## config.mk

```make
export PLATFORM = asap7
export DESIGN_NAME = plic_source_cell
export DESIGN_NICKNAME = d
export VERILOG_FILES = /design/src/rtl/plic_pkg.sv /design/src/rtl/plic_gateway.sv /design/src/rtl/plic_source_cell.sv
export SDC_FILE = /design/constraint.sdc
export NUM_CORES = 1
export LEC_CHECK = 0
export BUFFER_PORTS_ARGS = -buffer_cell BUFx2_ASAP7_75t_R
export CAP_MARGIN = 10
export CORE_UTILIZATION = 51
export CORNER = TC
export DETAILED_ROUTE_END_ITERATION = 8
export PLACE_DENSITY = 0.79
export SYNTH_ARGS = -nofsm -noshare
export SYNTH_HDL_FRONTEND = slang
export SYNTH_SLANG_ARGS = --single-unit
```

## constraint.sdc

```tcl
# times in ps, capacitances in fF
create_clock -name clk_i -period 355 [get_ports clk_i]
set_input_delay 0 -clock clk_i [delete_from_list [all_inputs] [get_ports clk_i]]
set_output_delay 0 -clock clk_i [all_outputs]
set_load 0.5 [all_outputs]
```

## src/rtl/plic_pkg.sv

```systemverilog
// Shared types and constants for the PLIC source cell and its gateway.
// Holds the gateway state encoding and trigger-mode values.
package plic_pkg;

    typedef enum logic [1:0] {
        IDLE    = 2'd0,
        PENDING = 2'd1,
        CLAIMED = 2'd2
    } plic_gw_state_t;

    localparam logic PLIC_LEVEL = 1'b0;
    localparam logic PLIC_EDGE  = 1'b1;

endpackage

```

## src/rtl/plic_gateway.sv

```systemverilog
// Interrupt gateway: turns a level or rising-edge request into one pending
// request and tracks the claim/complete handshake, queueing extra edges.
module plic_gateway
    import plic_pkg::*;
#(
    parameter int MAX_PENDING_COUNT = 8,
    parameter int COUNT_BITS        = $clog2(MAX_PENDING_COUNT + 1)
) (
    input  logic clk_i,
    input  logic rst_ni,
    input  logic src_i,
    input  logic el_i,
    input  logic claim_i,
    input  logic complete_i,
    output logic ip_o,
    output logic pend_next_o
);

    localparam logic [COUNT_BITS-1:0] CNT_MAX = COUNT_BITS'(MAX_PENDING_COUNT);
    localparam logic [COUNT_BITS-1:0] CNT_ONE = COUNT_BITS'(1);

    plic_gw_state_t state_q;
    plic_gw_state_t state_d;

    logic                  src_q;
    logic                  el_q;
    logic [COUNT_BITS-1:0] cnt_q;
    logic [COUNT_BITS-1:0] cnt_d;
    logic                  rise;
    logic                  el_chg;
    logic                  req;
    logic                  take;

    assign rise   = src_i & ~src_q;
    assign el_chg = el_i ^ el_q;
    assign req    = (el_i == PLIC_EDGE) ? (rise | (cnt_q != '0)) : src_i;

    always_comb begin
        state_d = state_q;
        unique case (state_q)
            IDLE:    if (req)        state_d = PENDING;
            PENDING: if (claim_i)    state_d = CLAIMED;
            CLAIMED: if (complete_i) state_d = IDLE;
            default:                 state_d = IDLE;
        endcase
    end

    assign take = (state_q == IDLE) && (state_d == PENDING);

    // A transition out of IDLE consumes one queued edge: cnt + rise - 1.
    always_comb begin
        cnt_d = cnt_q;
        if (el_chg || el_i == PLIC_LEVEL) begin
            cnt_d = '0;
        end else if (take) begin
            if (!rise && cnt_q != '0) cnt_d = cnt_q - CNT_ONE;
        end else if (rise && cnt_q != CNT_MAX) begin
            cnt_d = cnt_q + CNT_ONE;
        end
    end

    always_ff @(posedge clk_i) begin
        if (!rst_ni) begin
            state_q <= IDLE;
            cnt_q   <= '0;
            src_q   <= 1'b0;
            el_q    <= el_i;
            ip_o    <= 1'b0;
        end else begin
            state_q <= state_d;
            cnt_q   <= cnt_d;
            src_q   <= src_i;
            el_q    <= el_i;
            ip_o    <= (state_d == PENDING);
        end
    end

    assign pend_next_o = (state_d == PENDING);

endmodule

```

## src/rtl/plic_source_cell.sv

```systemverilog
// PLIC source/target cell: one gateway plus a registered ID/priority
// column feeding each target's max-priority tree.
module plic_source_cell
    import plic_pkg::*;
#(
    parameter int ID                = 1,
    parameter int SOURCES           = 8,
    parameter int PRIORITIES        = 7,
    parameter int TARGETS           = 2,
    parameter int MAX_PENDING_COUNT = 8,
    parameter int SOURCES_BITS      = $clog2(SOURCES + 1),
    parameter int PRIORITY_BITS     = $clog2(PRIORITIES),
    parameter int COUNT_BITS        = $clog2(MAX_PENDING_COUNT + 1)
) (
    input  logic                               clk_i,
    input  logic                               rst_ni,
    input  logic                               src_i,
    input  logic                               el_i,
    input  logic [TARGETS-1:0]                 ie_i,
    input  logic [PRIORITY_BITS-1:0]           priority_i,
    input  logic                               claim_i,
    input  logic                               complete_i,
    output logic                               ip_o,
    output logic [TARGETS*SOURCES_BITS-1:0]    id_o,
    output logic [TARGETS*PRIORITY_BITS-1:0]   priority_o
);

    localparam logic [SOURCES_BITS-1:0] ID_VAL = SOURCES_BITS'(ID);

    logic pend_next;
    logic prio_nz;

    plic_gateway #(
        .MAX_PENDING_COUNT (MAX_PENDING_COUNT),
        .COUNT_BITS        (COUNT_BITS)
    ) u_gateway (
        .clk_i       (clk_i),
        .rst_ni      (rst_ni),
        .src_i       (src_i),
        .el_i        (el_i),
        .claim_i     (claim_i),
        .complete_i  (complete_i),
        .ip_o        (ip_o),
        .pend_next_o (pend_next)
    );

    assign prio_nz = (priority_i != '0);

    // Registered alongside ip_o so a claimed source leaves every tree at once.
    for (genvar t = 0; t < TARGETS; t++) begin : g_tgt
        logic                     hit;
        logic [SOURCES_BITS-1:0]  id_q;
        logic [PRIORITY_BITS-1:0] prio_q;

        assign hit = pend_next & ie_i[t] & prio_nz;

        always_ff @(posedge clk_i) begin
            if (!rst_ni) begin
                id_q   <= '0;
                prio_q <= '0;
            end else begin
                id_q   <= hit ? ID_VAL : '0;
                prio_q <= hit ? priority_i : '0;
            end
        end

        assign id_o[t*SOURCES_BITS +: SOURCES_BITS]       = id_q;
        assign priority_o[t*PRIORITY_BITS +: PRIORITY_BITS] = prio_q;
    end

endmodule

```

After elaboration in Yosys (flattened, before gate mapping)

Cells that the tools add are included.

$add $sub $neg: 2
Equal/unequal tests: 5
Muxes and demuxes: 10
Bitwise logic cells: 10
Reductions and logical operators: 13

Operators with widths:

| cell                                                | number |
|---|---|
| 2-to-1 mux 4 bit                                    | 3 |
| 2-to-1 mux 2 bit                                    | 3 |
| case mux 2 bit (3 select lines)                     | 1 |
| AND reduction 2 bit                                 | 3 |
| AND 1 bit                                           | 5 |
| adder 4 x 1 -> 4 bit, second input constant         | 1 |
| equality test 2 x 1 -> 1 bit, second input constant | 2 |
| != test 4 bit, second input constant                | 1 |
| nonzero test 4 bit                                  | 1 |
| subtractor 4 x 1 -> 4 bit, second input constant    | 1 |
| logical AND 1 bit                                   | 3 |
| 2-to-1 mux 1 bit                                    | 3 |
| NOT 1 bit                                           | 3 |
| nonzero test 3 bit                                  | 1 |
| equality test 2 bit, second input constant          | 1 |
| zero test 2 bit                                     | 1 |
| != test 2 bit, second input constant                | 1 |
| nonzero test 2 bit                                  | 1 |
| OR reduction 2 bit                                  | 1 |
| zero test 1 bit                                     | 1 |
| logical OR 1 bit                                    | 1 |
| OR 1 bit                                            | 1 |
| XOR 1 bit                                           | 1 |

Bits in registers: 23
Output and inout bits: 15
Word-level logic and storage cells: 49

Logic depth before layout (Yosys ltp)

Gate-level depths: netlist of run 1.

Depth after elaboration: 10
Mapped depth: 9

Cells and area by module

Synthesis of run 1 repeated with hierarchy kept, for this count alone.

Cells, all modules: 79
Area total of the unflattened synthesis: 10.396 um^2

Modules (own cells, without submodules):

| module           | times used | cells each | area an instance (um^2) | sequential area each (um^2) |
|---|---|---|---|---|
| plic_gateway     | 1          | 47         | 6.269                   | 2.333 |
| plic_source_cell | 1          | 32         | 4.126                   | 2.333 |

Worst setup path after synthesis of run 1

Ideal clock, no wire load.

Path type: reg2reg
Start: register u_gateway.state_q[1]
End: register u_gateway.cnt_q[2]
Arrival: 275.8 ps
Setup slack: 58.8 ps
Cell stages (with the launch flop): 9
Buffers on the path: 0
Path through: DFFHQNx1 -> OA211x2 -> OA21x2 -> NOR2x2 -> INVx5 -> FAx1 -> AND3x1 -> AOI221x1 -> NAND3x1

Word-level cells in the longest chain between the ends: 6
Elaborated cells between the ends (all ways): 13
Classes of those cells: 4 x eq/ne; 5 x mux; 4 x reduce/logical

Ends and longest elaborated chain:

| what                                                                        | RTL line           | text |
|---|---|---|
| start, declared                                                             | plic_gateway.sv:22 | `plic_gw_state_t state_q;` |
| start signal, assigned                                                      | plic_gateway.sv:70 | `state_q <= state_d;` |
| equality test 2 bit, or another cell as far along                           | plic_gateway.sv:40 | `unique case (state_q)` |
| case mux 2 bit (3 select lines)                                             | plic_gateway.sv:40 |  |
| equality test 2 x 1 -> 1 bit                                                | plic_gateway.sv:48 | `assign take = (state_q == IDLE) && (state_d == PENDING);` |
| logical AND 1 bit *                                                         | plic_gateway.sv:48 |  |
| != test 2 bit (no source line) / nonzero test 2 bit (equally long branches) | n/a                |  |
| AND reduction 2 bit (no source line)                                        | n/a                |  |
| end signal, assigned                                                        | plic_gateway.sv:71 | `cnt_q <= cnt_d;` |
| end, declared                                                               | plic_gateway.sv:27 | `logic [COUNT_BITS-1:0] cnt_q;` |

Every way passes the cells marked *; elsewhere a longest branch is shown, timed or not.
A chain may end at the register's enable or synchronous reset.

Final worst setup path of run 1

Same ends and word-level chain as after synthesis.

==> impl_metrics.toml, run 1 <==
[run_status]
run_status = "finished clean"

[clock_tree]
cts_buffers = 3
insertion_delay_ps = 44
postCtsHoldBufs = 23
cts_tree = "built"
h-tree-depth = 1
root_buffer = "BUFx2"
cts.sinks = 16
cts_setup_buffers = 0
cts_max_path_buffers = 2
cts_resized = 0
clk_pin_slew_worst_paths_ps = 30

[yosys]
synth_top_area_share_pct = 39.46
yosysMostFrequentCell = "INVx1"
ys_seq_area_share_pct = 39.46
synth-async-reset-ratio_pct = 0
yosys_warnings = 1
synth.distinct_cells = 25
synthTopCellsByCount = "INVx1, DFFHQNx1, AND3x2, AND3x1, BUFx2"
synth.avg_cell_area_um2 = 0.1271
synthTopCellsByArea = "DFFHQNx1, INVx1, AND3x2"
syn_inst = 93
synth.cell_area_um2 = 11.82
ys.flop_type = "DFFHQNx1"
synth-seq-cells = 16
yosysTopAreaCell = "DFFHQNx1"

[floorplanning]
initial_core_util_pct = 54.21
row_count = 17
die_x_um = 6.815
core-area_um2 = 21.81
die_height_um = 6.815
die_area_um2 = 46.44
io_pins = 26

[power]
p_int_mw = 0.08110
ir_drop_mv = 3.936
swShare_pct = 27.05
power.density_mw_per_mm2 = 7017
p_seq_share_pct = 51.4
combPwrFrac_pct = 20.3
p_sw_mw = 0.03009
p_clk_share_pct = 28.2
leakagePower_nw = 13.68

[sta]
fin_tns_setup_ps = 0
max_slew.worst_pin.slew_ps = 71.96
setup_ws_ps = 43.42
slew_headroom_pct = 77.51
drv_slew = 0
clock.fmax_ghz = 3.209
fin_worst_skew_ps = 3.498
setup_viol_count_final = 0
rsz0062_at_grt = "no"
hold_viol_final = 0
period_share_pct = 87.77
period_minus_slack_ps = 311.6

[detailed_routing]
routedWlPerCell_um = 1.310
drc = 0
ant_nets = 0
drt-total-wl_um = 224
vias = 945
routed-wl-m3_um = 115
firstDrtPassIters = 2
route.m4.wl_um = 21
avgViaCountPerCell = 5.526
initialDrtViolationCount = 19
m2_length_um = 71
highest_layer = "M5"

[worst_setup_path]
cp.arrival_ps = 345
worst_setup_path_end_kind = "register"
path_buf_inv = 1
regToRegEndpoint = "u_gateway.cnt_q[2]$_SDFFE_PP0P_"
slowest_stage = "DFFHQNx1"
cpLargestDelayFamily = "compound AO/OA/AOI/OAI gates"
startpoint = "u_gateway.state_q[1]$_SDFF_PN0_"
slowest_delay_ps = 68
critPathCapture = "u_gateway.cnt_q[2]$_SDFFE_PP0P_"
r2r_setup_slack_ps = 43
timing.rr.start = "u_gateway.state_q[1]$_SDFF_PN0_"
crit_cells = 8
path_cells = "OA211x2 > OA21x2 > NOR2x2 > INVx5 > FAx1 > AND3x1 > AOI221x1 > NAND3x1"
worst-setup-path-type = "reg2reg"
startpoint_type = "register"
worstPathRequired_ps = 388
path_max_fanout = 5
reg2regPathDepth = 8

[global_routing]
grt_max_degree = 10
gr-total-overflow = 0
track_usage_pct = 6.539
grt_pass1_vias = 935
grt_pass1_wl_um = 372

[worst_hold_path]
min_path_cells = 3
hold_class = "in2reg"

[final_layout]
diodes = 0
drive_gt1_share_pct = 51.09
fin_nets = 150
area_delta_synth_final_pct = 34.04

[placement]
hpwl_um = 152.4
globalplace.congestion = 0.4958
dp_slack_ps = 46.32
placement.io_buffers = 19

[run]
cap_viol_max_count = 0
==> logic make-up after synthesis <==
group | synth area share (%)
XOR/XNOR | 1.356
other | 0.3699
AO/OA/AOI/OAI | 13.32
flip-flops | 39.46
buffers and inverters | 13.81
AND/OR/NAND/NOR | 29.96
adder cells (fa/ha/maj) | 1.726
==> area by class of cell <==
type,instances,area [um2]
tie,6,0.2624
sequential,16,4.666
tap,34,0.9914
clock buffer,4,0.3353
timing repair buffer,42,3.062
fill,109,5.963
inverter,21,1.050
multi-input combinational,48,5.482
==> worst min-delay path: stages <==
cell	delay, ps
BUFx2	15
BUFx2	21
OA21x2	26
==> worst min path at each step <==
stage	from	slack, ps	endpoint
CTS	rst_ni	2	u_gateway.state_q[0]$_SDFF_PN0_
global placement	el_i	12	u_gateway.el_q$_DFF_P_
detailed placement	el_i	12	u_gateway.el_q$_DFF_P_
floorplan	el_i	-11	u_gateway.el_q$_DFF_P_
finish	rst_ni	3	u_gateway.state_q[0]$_SDFF_PN0_
global route	rst_ni	2	u_gateway.state_q[0]$_SDFF_PN0_
==> cell usage in the layout (no fill, tap or decap), drive strengths merged <==
cell	n
OA211	3
OR3	5
XNOR2	1
AND5	1
AOI221	2
NOR2	2
BUF	46
AND2	4
AND3	14
AOI21	2
AOI211	1
OA21	4
NAND2	3
INV	21
NAND3	2
TIELO	6
FA	1
DFFHQN	16
OR5	3
==> flip-flops by register name, summed over array words and instances (netlist names) <==
| name | cells |
|---|---|
| g_tgt.id_q | 2 |
| u_gateway.state_q | 2 |
| u_gateway.src_q | 1 |
| u_gateway.el_q | 1 |
| g_tgt.prio_q | 6 |
| u_gateway.cnt_q | 4 |
==> power by group through the flow <==
stage          registers, mW  clock network, mW  logic (mW)
2_1_floorplan         0.0593                  0      0.0147
3_3_place_gp          0.0594                  0      0.0181
3_5_place_dp          0.0595                  0      0.0182
4_1_cts               0.0572             0.0315      0.0222
5_1_grt               0.0573             0.0330      0.0236
6_report              0.0572             0.0314      0.0226
==> metrics by stage <==
stage	std cells	total power [mW]	hold slack [ps]	cell area, um2	utilization, %
CTS	171	0.1109	1.842	15.85	72.66
detailed placement	144	0.07771	11.67	13.84	63.44
global placement	144	0.07750	11.69	13.84	63.44
global route	171	0.1139	1.537	15.85	72.66
floorplan	98	0.07396	-10.61	12.04	-
finish	171	0.1112	3.167	15.85	72.66
==> per-layer routing <==
metal  GRT usage [%]  up-vias
M6                 0        0
M3             14.04       68
M2             11.29      477
M4             3.813       19
M1                 -      381
M5             2.732        0
M7                 0        -
No activity file was read; power rests on OpenSTA's default activity.
==> run 2, diff against run 1 <==
Settings changed: CORE_ASPECT_RATIO set to 0.75, CORE_UTILIZATION 51 to 54, CTS_BUF_LIST set to BUFx4_ASAP7_75t_R BUFx8_ASAP7_75t_R, PLACE_DENSITY 0.79 to 0.83.
==> run 2 against run 1 <==
Compared with the run above:
- highest routed layer unchanged
- critical path depth is the same
- clock-buffer cell count is the same
- sequential power is essentially flat
- critical endpoint unchanged
- final cell count shrank 3.5%
- clock power grew 32%
- setup slack lost 4.4 ps
- non-clock buffer count is the same
==> impl_metrics.toml, run 2 (synthesis gave the netlist of run 1 again) <==
[run_status]
run_status = "finished clean"

[clock_tree]
insertion_delay_ps = 50
h-tree-depth = 1
cts_resized = 0
cts_max_path_buffers = 2
cts_setup_buffers = 0
cts_tree = "built"
clk_pin_slew_worst_paths_ps = 20
cts_buffers = 3
root_buffer = "BUFx4"
postCtsHoldBufs = 23
cts.sinks = 16

[final_layout]
largestRegisters = "g_tgt.prio_q x6, u_gateway.cnt_q x4"
drive_gt1_share_pct = 51.09
area_delta_synth_final_pct = 33.79
largest_register = "g_tgt.prio_q"
largest_reg_flops = 6
diodes = 0
fin_nets = 150
layout_common_cells = "BUFx2, INVx1, DFFHQNx1, AND3x2"
mostFrequentLayoutCell = "BUFx2"

[placement]
hpwl_um = 154.3
globalplace.congestion = 0.5073
placement.io_buffers = 19
dp_slack_ps = 47.01

[power]
ir_drop_mv = 4.174
power.density_mw_per_mm2 = 7723
p_int_mw = 0.09227
p_sw_mw = 0.02989
p_clk_share_pct = 34.1
p_seq_share_pct = 47.0
leakagePower_nw = 13.91
swShare_pct = 24.46
total_power_mw = 0.1222
combPwrFrac_pct = 18.9

[worst_setup_path]
r2r_setup_slack_ps = 39
worst_setup_path_end_kind = "register"
worstPathRequired_ps = 392
cp.arrival_ps = 353
worst-setup-path-type = "reg2reg"
timing.rr.start = "u_gateway.state_q[1]$_SDFF_PN0_"
startpoint = "u_gateway.state_q[1]$_SDFF_PN0_"
reg2regPathDepth = 8
startpoint_type = "register"
path_max_fanout = 5
regToRegEndpoint = "u_gateway.cnt_q[2]$_SDFFE_PP0P_"

[sta]
drv_slew = 0
fin_tns_setup_ps = 0
setup_ws_ps = 39.01
clock.fmax_ghz = 3.165
period_minus_slack_ps = 316.0
rsz0062_at_grt = "no"
setup_viol_count_final = 0
fin_worst_skew_ps = 2.405
max_slew.worst_pin.slew_ps = 72.94
period_share_pct = 89.01
slew_headroom_pct = 77.21
hold_viol_final = 0

[floorplanning]
die_height_um = 6.052
row_count = 14
die_area_um2 = 44.80
io_pins = 26
initial_core_util_pct = 58.51
die_x_um = 7.403
core-area_um2 = 20.21

[global_routing]
grt_max_degree = 10
gr-total-overflow = 0
track_usage_pct = 7.350
grt_pass1_vias = 965
grt_pass1_wl_um = 402

[worst_hold_path]
min_path_cells = 4
min_from = "ie_i[0]"
worst_hold_path.endpoint = "g_tgt[0].prio_q[2]$_SDFF_PN0_"
hold_class = "in2reg"

[detailed_routing]
ant_nets = 0
drt-total-wl_um = 239
firstDrtPassIters = 2
routedWlPerCell_um = 1.448
initialDrtViolationCount = 32
avgViaCountPerCell = 5.939
drc = 0
vias = 980

[run]
cap_viol_max_count = 0
==> run 2: cell types whose count changed in the layout (fill, tap and decap cells not counted) <==
cell / previous run / this run
BUFx8: 0 / 1
BUFx4f: 1 / 0
BUFx4: 0 / 3
BUFx2: 45 / 42
==> run 2: metrics by stage <==
step	util [%]	cell area [um2]	cells	hold WS, ps
after floorplan	-	12.04	98	-10.61
after global placement	67.60	13.66	138	11.20
after detailed placement	67.60	13.66	138	11.26
after CTS	78.28	15.82	165	0.6575
after global routing	78.28	15.82	165	0.7997
final	78.28	15.82	165	1.427
==> run 2: how the worst max path moves through the flow <==
stage,to,slack (ps),depth (start not counted)
global route,u_gateway.cnt_q[2]$_SDFFE_PP0P_,34,8
floorplan,u_gateway.cnt_q[2]$_SDFFE_PP0P_,59,8
CTS,u_gateway.cnt_q[2]$_SDFFE_PP0P_,48,8
detailed placement,u_gateway.cnt_q[2]$_SDFFE_PP0P_,47,8
finish,u_gateway.cnt_q[2]$_SDFFE_PP0P_,39,8
global placement,u_gateway.cnt_q[2]$_SDFFE_PP0P_,53,9
==> run 2: cell type report <==
| cell class | count | area (um2) |
|---|---|---|
| Clock buffer | 4 | 0.4811 |
| Fill cell | 67 | 4.389 |
| Inverter | 21 | 1.050 |
| Multi-Input combinational cell | 48 | 5.482 |
| Sequential cell | 16 | 4.666 |
| Tap cell | 28 | 0.8165 |
| Tie cell | 6 | 0.2624 |
| Timing Repair Buffer | 42 | 3.062 |
==> run 2: metal layers <==
metal  track usage [%]  vias up  wire (um)
M1                   -      381          -
M2               13.86      506         83
M3               14.69       74        113
M4               4.483       19         29
M5               2.988        0         12
M6                   0        0          0
M7                   0        -          0
==> run 2: power by group through the flow <==
stage	Combinational [mW]	Clock, mW	Sequential (mW)
final	0.0231	0.0416	0.0574
after CTS	0.0225	0.0419	0.0574
after detailed placement	0.0182	0	0.0594
after global placement	0.0180	0	0.0594
after floorplan	0.0147	0	0.0593
after global routing	0.0242	0.0437	0.0575
==> run 2: critical path, cell delays in order, from the launching register on <==
cell and delay (ps):
DFFHQNx1 68, OA211x2 52, OA21x2 27, NOR2x2 22
INVx5 11, FAx1 40, AND3x1 36, AOI221x1 19
NAND3x1 26
==> run 3, diff against run 2 <==
Settings changed: ABC_AREA set to 1, PLACE_DENSITY 0.83 to 0.82.
==> run 3 against run 2 <==
Compared with the run above:
- sequential power grew 2%
- fmax up 6.9%
- non-clock buffer count rose by 1
- area after synthesis up 7.2%
- final area is 5.3% higher
- power is 6.0% higher
- final cell count is 11% higher
- core utilization fell by 4.4 points
- critical path type unchanged
- largest power group unchanged
- highest routed layer unchanged
==> impl_metrics.toml, run 3 <==
[yosys]
syn_inst = 109
yosys_warnings = 1
synth-seq-cells = 16
synthTopCellsByArea = "DFFHQNx1, NOR2x1, INVx1"
synth_top_area_share_pct = 36.82
synthTopCellsByCount = "INVx1, DFFHQNx1, NOR2x1, NAND2x1, AOI21x1"
yosysTopAreaCell = "DFFHQNx1"
synth.avg_cell_area_um2 = 0.1162
yosysMostFrequentCell = "INVx1"
ys_seq_area_share_pct = 36.82
synth.cell_area_um2 = 12.67
synth-async-reset-ratio_pct = 0
ys.flop_type = "DFFHQNx1"
synth.distinct_cells = 21

[global_routing]
grt_pass1_wl_um = 375
track_usage_pct = 6.511
grt_max_degree = 10
grt_pass1_vias = 948
gr-total-overflow = 0

[power]
swShare_pct = 27.22
p_clk_share_pct = 32.0
p_seq_share_pct = 45.0
ir_drop_mv = 4.092
leakagePower_nw = 13.57
p_sw_mw = 0.03526
power.density_mw_per_mm2 = 7781
p_int_mw = 0.09428
combPwrFrac_pct = 23.0

[final_layout]
drive_gt1_share_pct = 37.25
largestRegisters = "g_tgt.prio_q x6, u_gateway.cnt_q x4"
largest_register = "g_tgt.prio_q"
layout_common_cells = "BUFx2, INVx1, DFFHQNx1, NOR2x1, NAND2x1"
fillers = 104
fin_nets = 166
diodes = 0
mostFrequentLayoutCell = "BUFx2"
finalNonFillerCells = 183
largest_reg_flops = 6
area_delta_synth_final_pct = 31.42

[sta]
setup_viol_count_final = 0
rsz0062_at_grt = "no"
period_share_pct = 83.25
hold_viol_final = 0
slew_headroom_pct = 76.23
drv_slew = 0
clock.fmax_ghz = 3.384
fin_worst_skew_ps = 2.157
fin_tns_setup_ps = 0
period_minus_slack_ps = 295.5
max_slew.worst_pin.slew_ps = 76.08

[clock_tree]
cts_buffers = 3
cts.sinks = 16
root_buffer = "BUFx4"
clk_pin_slew_worst_paths_ps = 19
insertion_delay_ps = 50
h-tree-depth = 1
cts_setup_buffers = 0
cts_max_path_buffers = 2
cts_tree = "built"

[worst_setup_path]
r2r_setup_slack_ps = 59
timing.rr.start = "u_gateway.cnt_q[1]$_SDFFE_PP0P_"
worst-setup-path-type = "reg2reg"
path_max_fanout = 5
worst_setup_path_end_kind = "register"
worstPathRequired_ps = 394
startpoint_type = "register"
reg2regPathDepth = 10
cp.arrival_ps = 334
startpoint = "u_gateway.cnt_q[1]$_SDFFE_PP0P_"
regToRegEndpoint = "u_gateway.cnt_q[2]$_SDFFE_PP0P_"

[detailed_routing]
vias = 914
firstDrtPassIters = 2
initialDrtViolationCount = 11
ant_nets = 0
drc = 0
drt-total-wl_um = 220
avgViaCountPerCell = 4.995
routedWlPerCell_um = 1.202

[floorplanning]
io_pins = 26
initial_core_util_pct = 56.25
die_area_um2 = 47.04
die_x_um = 7.593
die_height_um = 6.195
row_count = 15
core-area_um2 = 22.53

[placement]
globalplace.congestion = 0.4927
placement.io_buffers = 19
placedCellCount = 155
hpwl_um = 164.1

[run_status]
run_status = "finished clean"

[worst_hold_path]
hold_class = "in2reg"
min_path_cells = 4
worst_hold_path.endpoint = "g_tgt[0].prio_q[0]$_SDFF_PN0_"
min_from = "priority_i[0]"

[run]
cap_viol_max_count = 0
==> run 3: power groups by stage <==
stage	logic, mW	clock network, mW	registers [mW]
final	0.0298	0.0414	0.0583
after global routing	0.0314	0.0428	0.0584
after CTS	0.0295	0.0414	0.0583
after detailed placement	0.0252	0	0.0603
after global placement	0.0248	0	0.0603
after floorplan	0.0219	0	0.0599
==> run 3: routing by layer <==
layer | GRT usage, % | routed length, um | vias up
M1 | - | - | 403
M2 | 11.61 | 80 | 452
M3 | 13.60 | 104 | 43
M4 | 3.590 | 22 | 16
M5 | 3.201 | 13 | 0
M6 | 0 | 0 | 0
M7 | 0 | 0 | -
==> run 3: logic make-up after synthesis <==
kind of cell	Yosys count	share of synthesized area (%)
buffers and inverters	33	14.38
and+or+nand+nor	41	30.84
AOI/OAI and AO/OA	17	16.00
adders and majority gates	1	1.611
DFF	16	36.82
other	1	0.3452
==> run 3: worst max-delay path: stages, from the launching register on <==
cell and delay (ps):
DFFHQNx1 70, NAND2x1 35, NOR2x2 26, AOI21x1 26, FAx1 31, INVx1 18
AOI21x1 13, NOR2x1 16, NAND2x1 14, AND2x2 22, NOR2x1 11
==> run 3: cell type report <==
| type | count | area [um2] | share of cell area (%) |
|---|---|---|---|
| inverters | 25 | 1.094 | 6.567 |
| multi-input cells | 59 | 6.138 | 36.87 |
| tie cells | 6 | 0.2624 | 1.576 |
| clock buffers | 4 | 0.4811 | 2.890 |
| well taps | 30 | 0.8748 | 5.254 |
| flip-flops and latches | 16 | 4.666 | 28.02 |
| repair buffers | 43 | 3.135 | 18.83 |
==> run 3: worst max-delay path by stage <==
stage	to	slack, ps	cells after the start
2_1_floorplan	u_gateway.cnt_q[2]$_SDFFE_PP0P_	77	10
5_1_grt	u_gateway.cnt_q[2]$_SDFFE_PP0P_	48	10
3_3_place_gp	u_gateway.cnt_q[2]$_SDFFE_PP0P_	68	10
4_1_cts	u_gateway.cnt_q[2]$_SDFFE_PP0P_	60	10
6_report	u_gateway.cnt_q[2]$_SDFFE_PP0P_	59	10
3_5_place_dp	u_gateway.cnt_q[2]$_SDFFE_PP0P_	60	10
==> run 3: per-stage QoR <==
stage               util [%]  setup slack [ps]  instance area, um2  total power, mW  hold WS, ps
floorplan                  -             77.31               12.89          0.08179       -10.61
global placement       64.01             67.81               14.42          0.08509        8.707
detailed placement     64.01             60.28               14.42          0.08552        9.616
CTS                    73.92             59.85               16.65           0.1292        2.612
global route           73.92             47.54               16.65           0.1326        4.383
finish                 73.92             59.47               16.65           0.1296        3.033
==> run 3: repair_timing <==
action,in CTS,in global routing
gates resized for setup,0,0
hold endpoints to repair,12,0
hold buffers,24,0
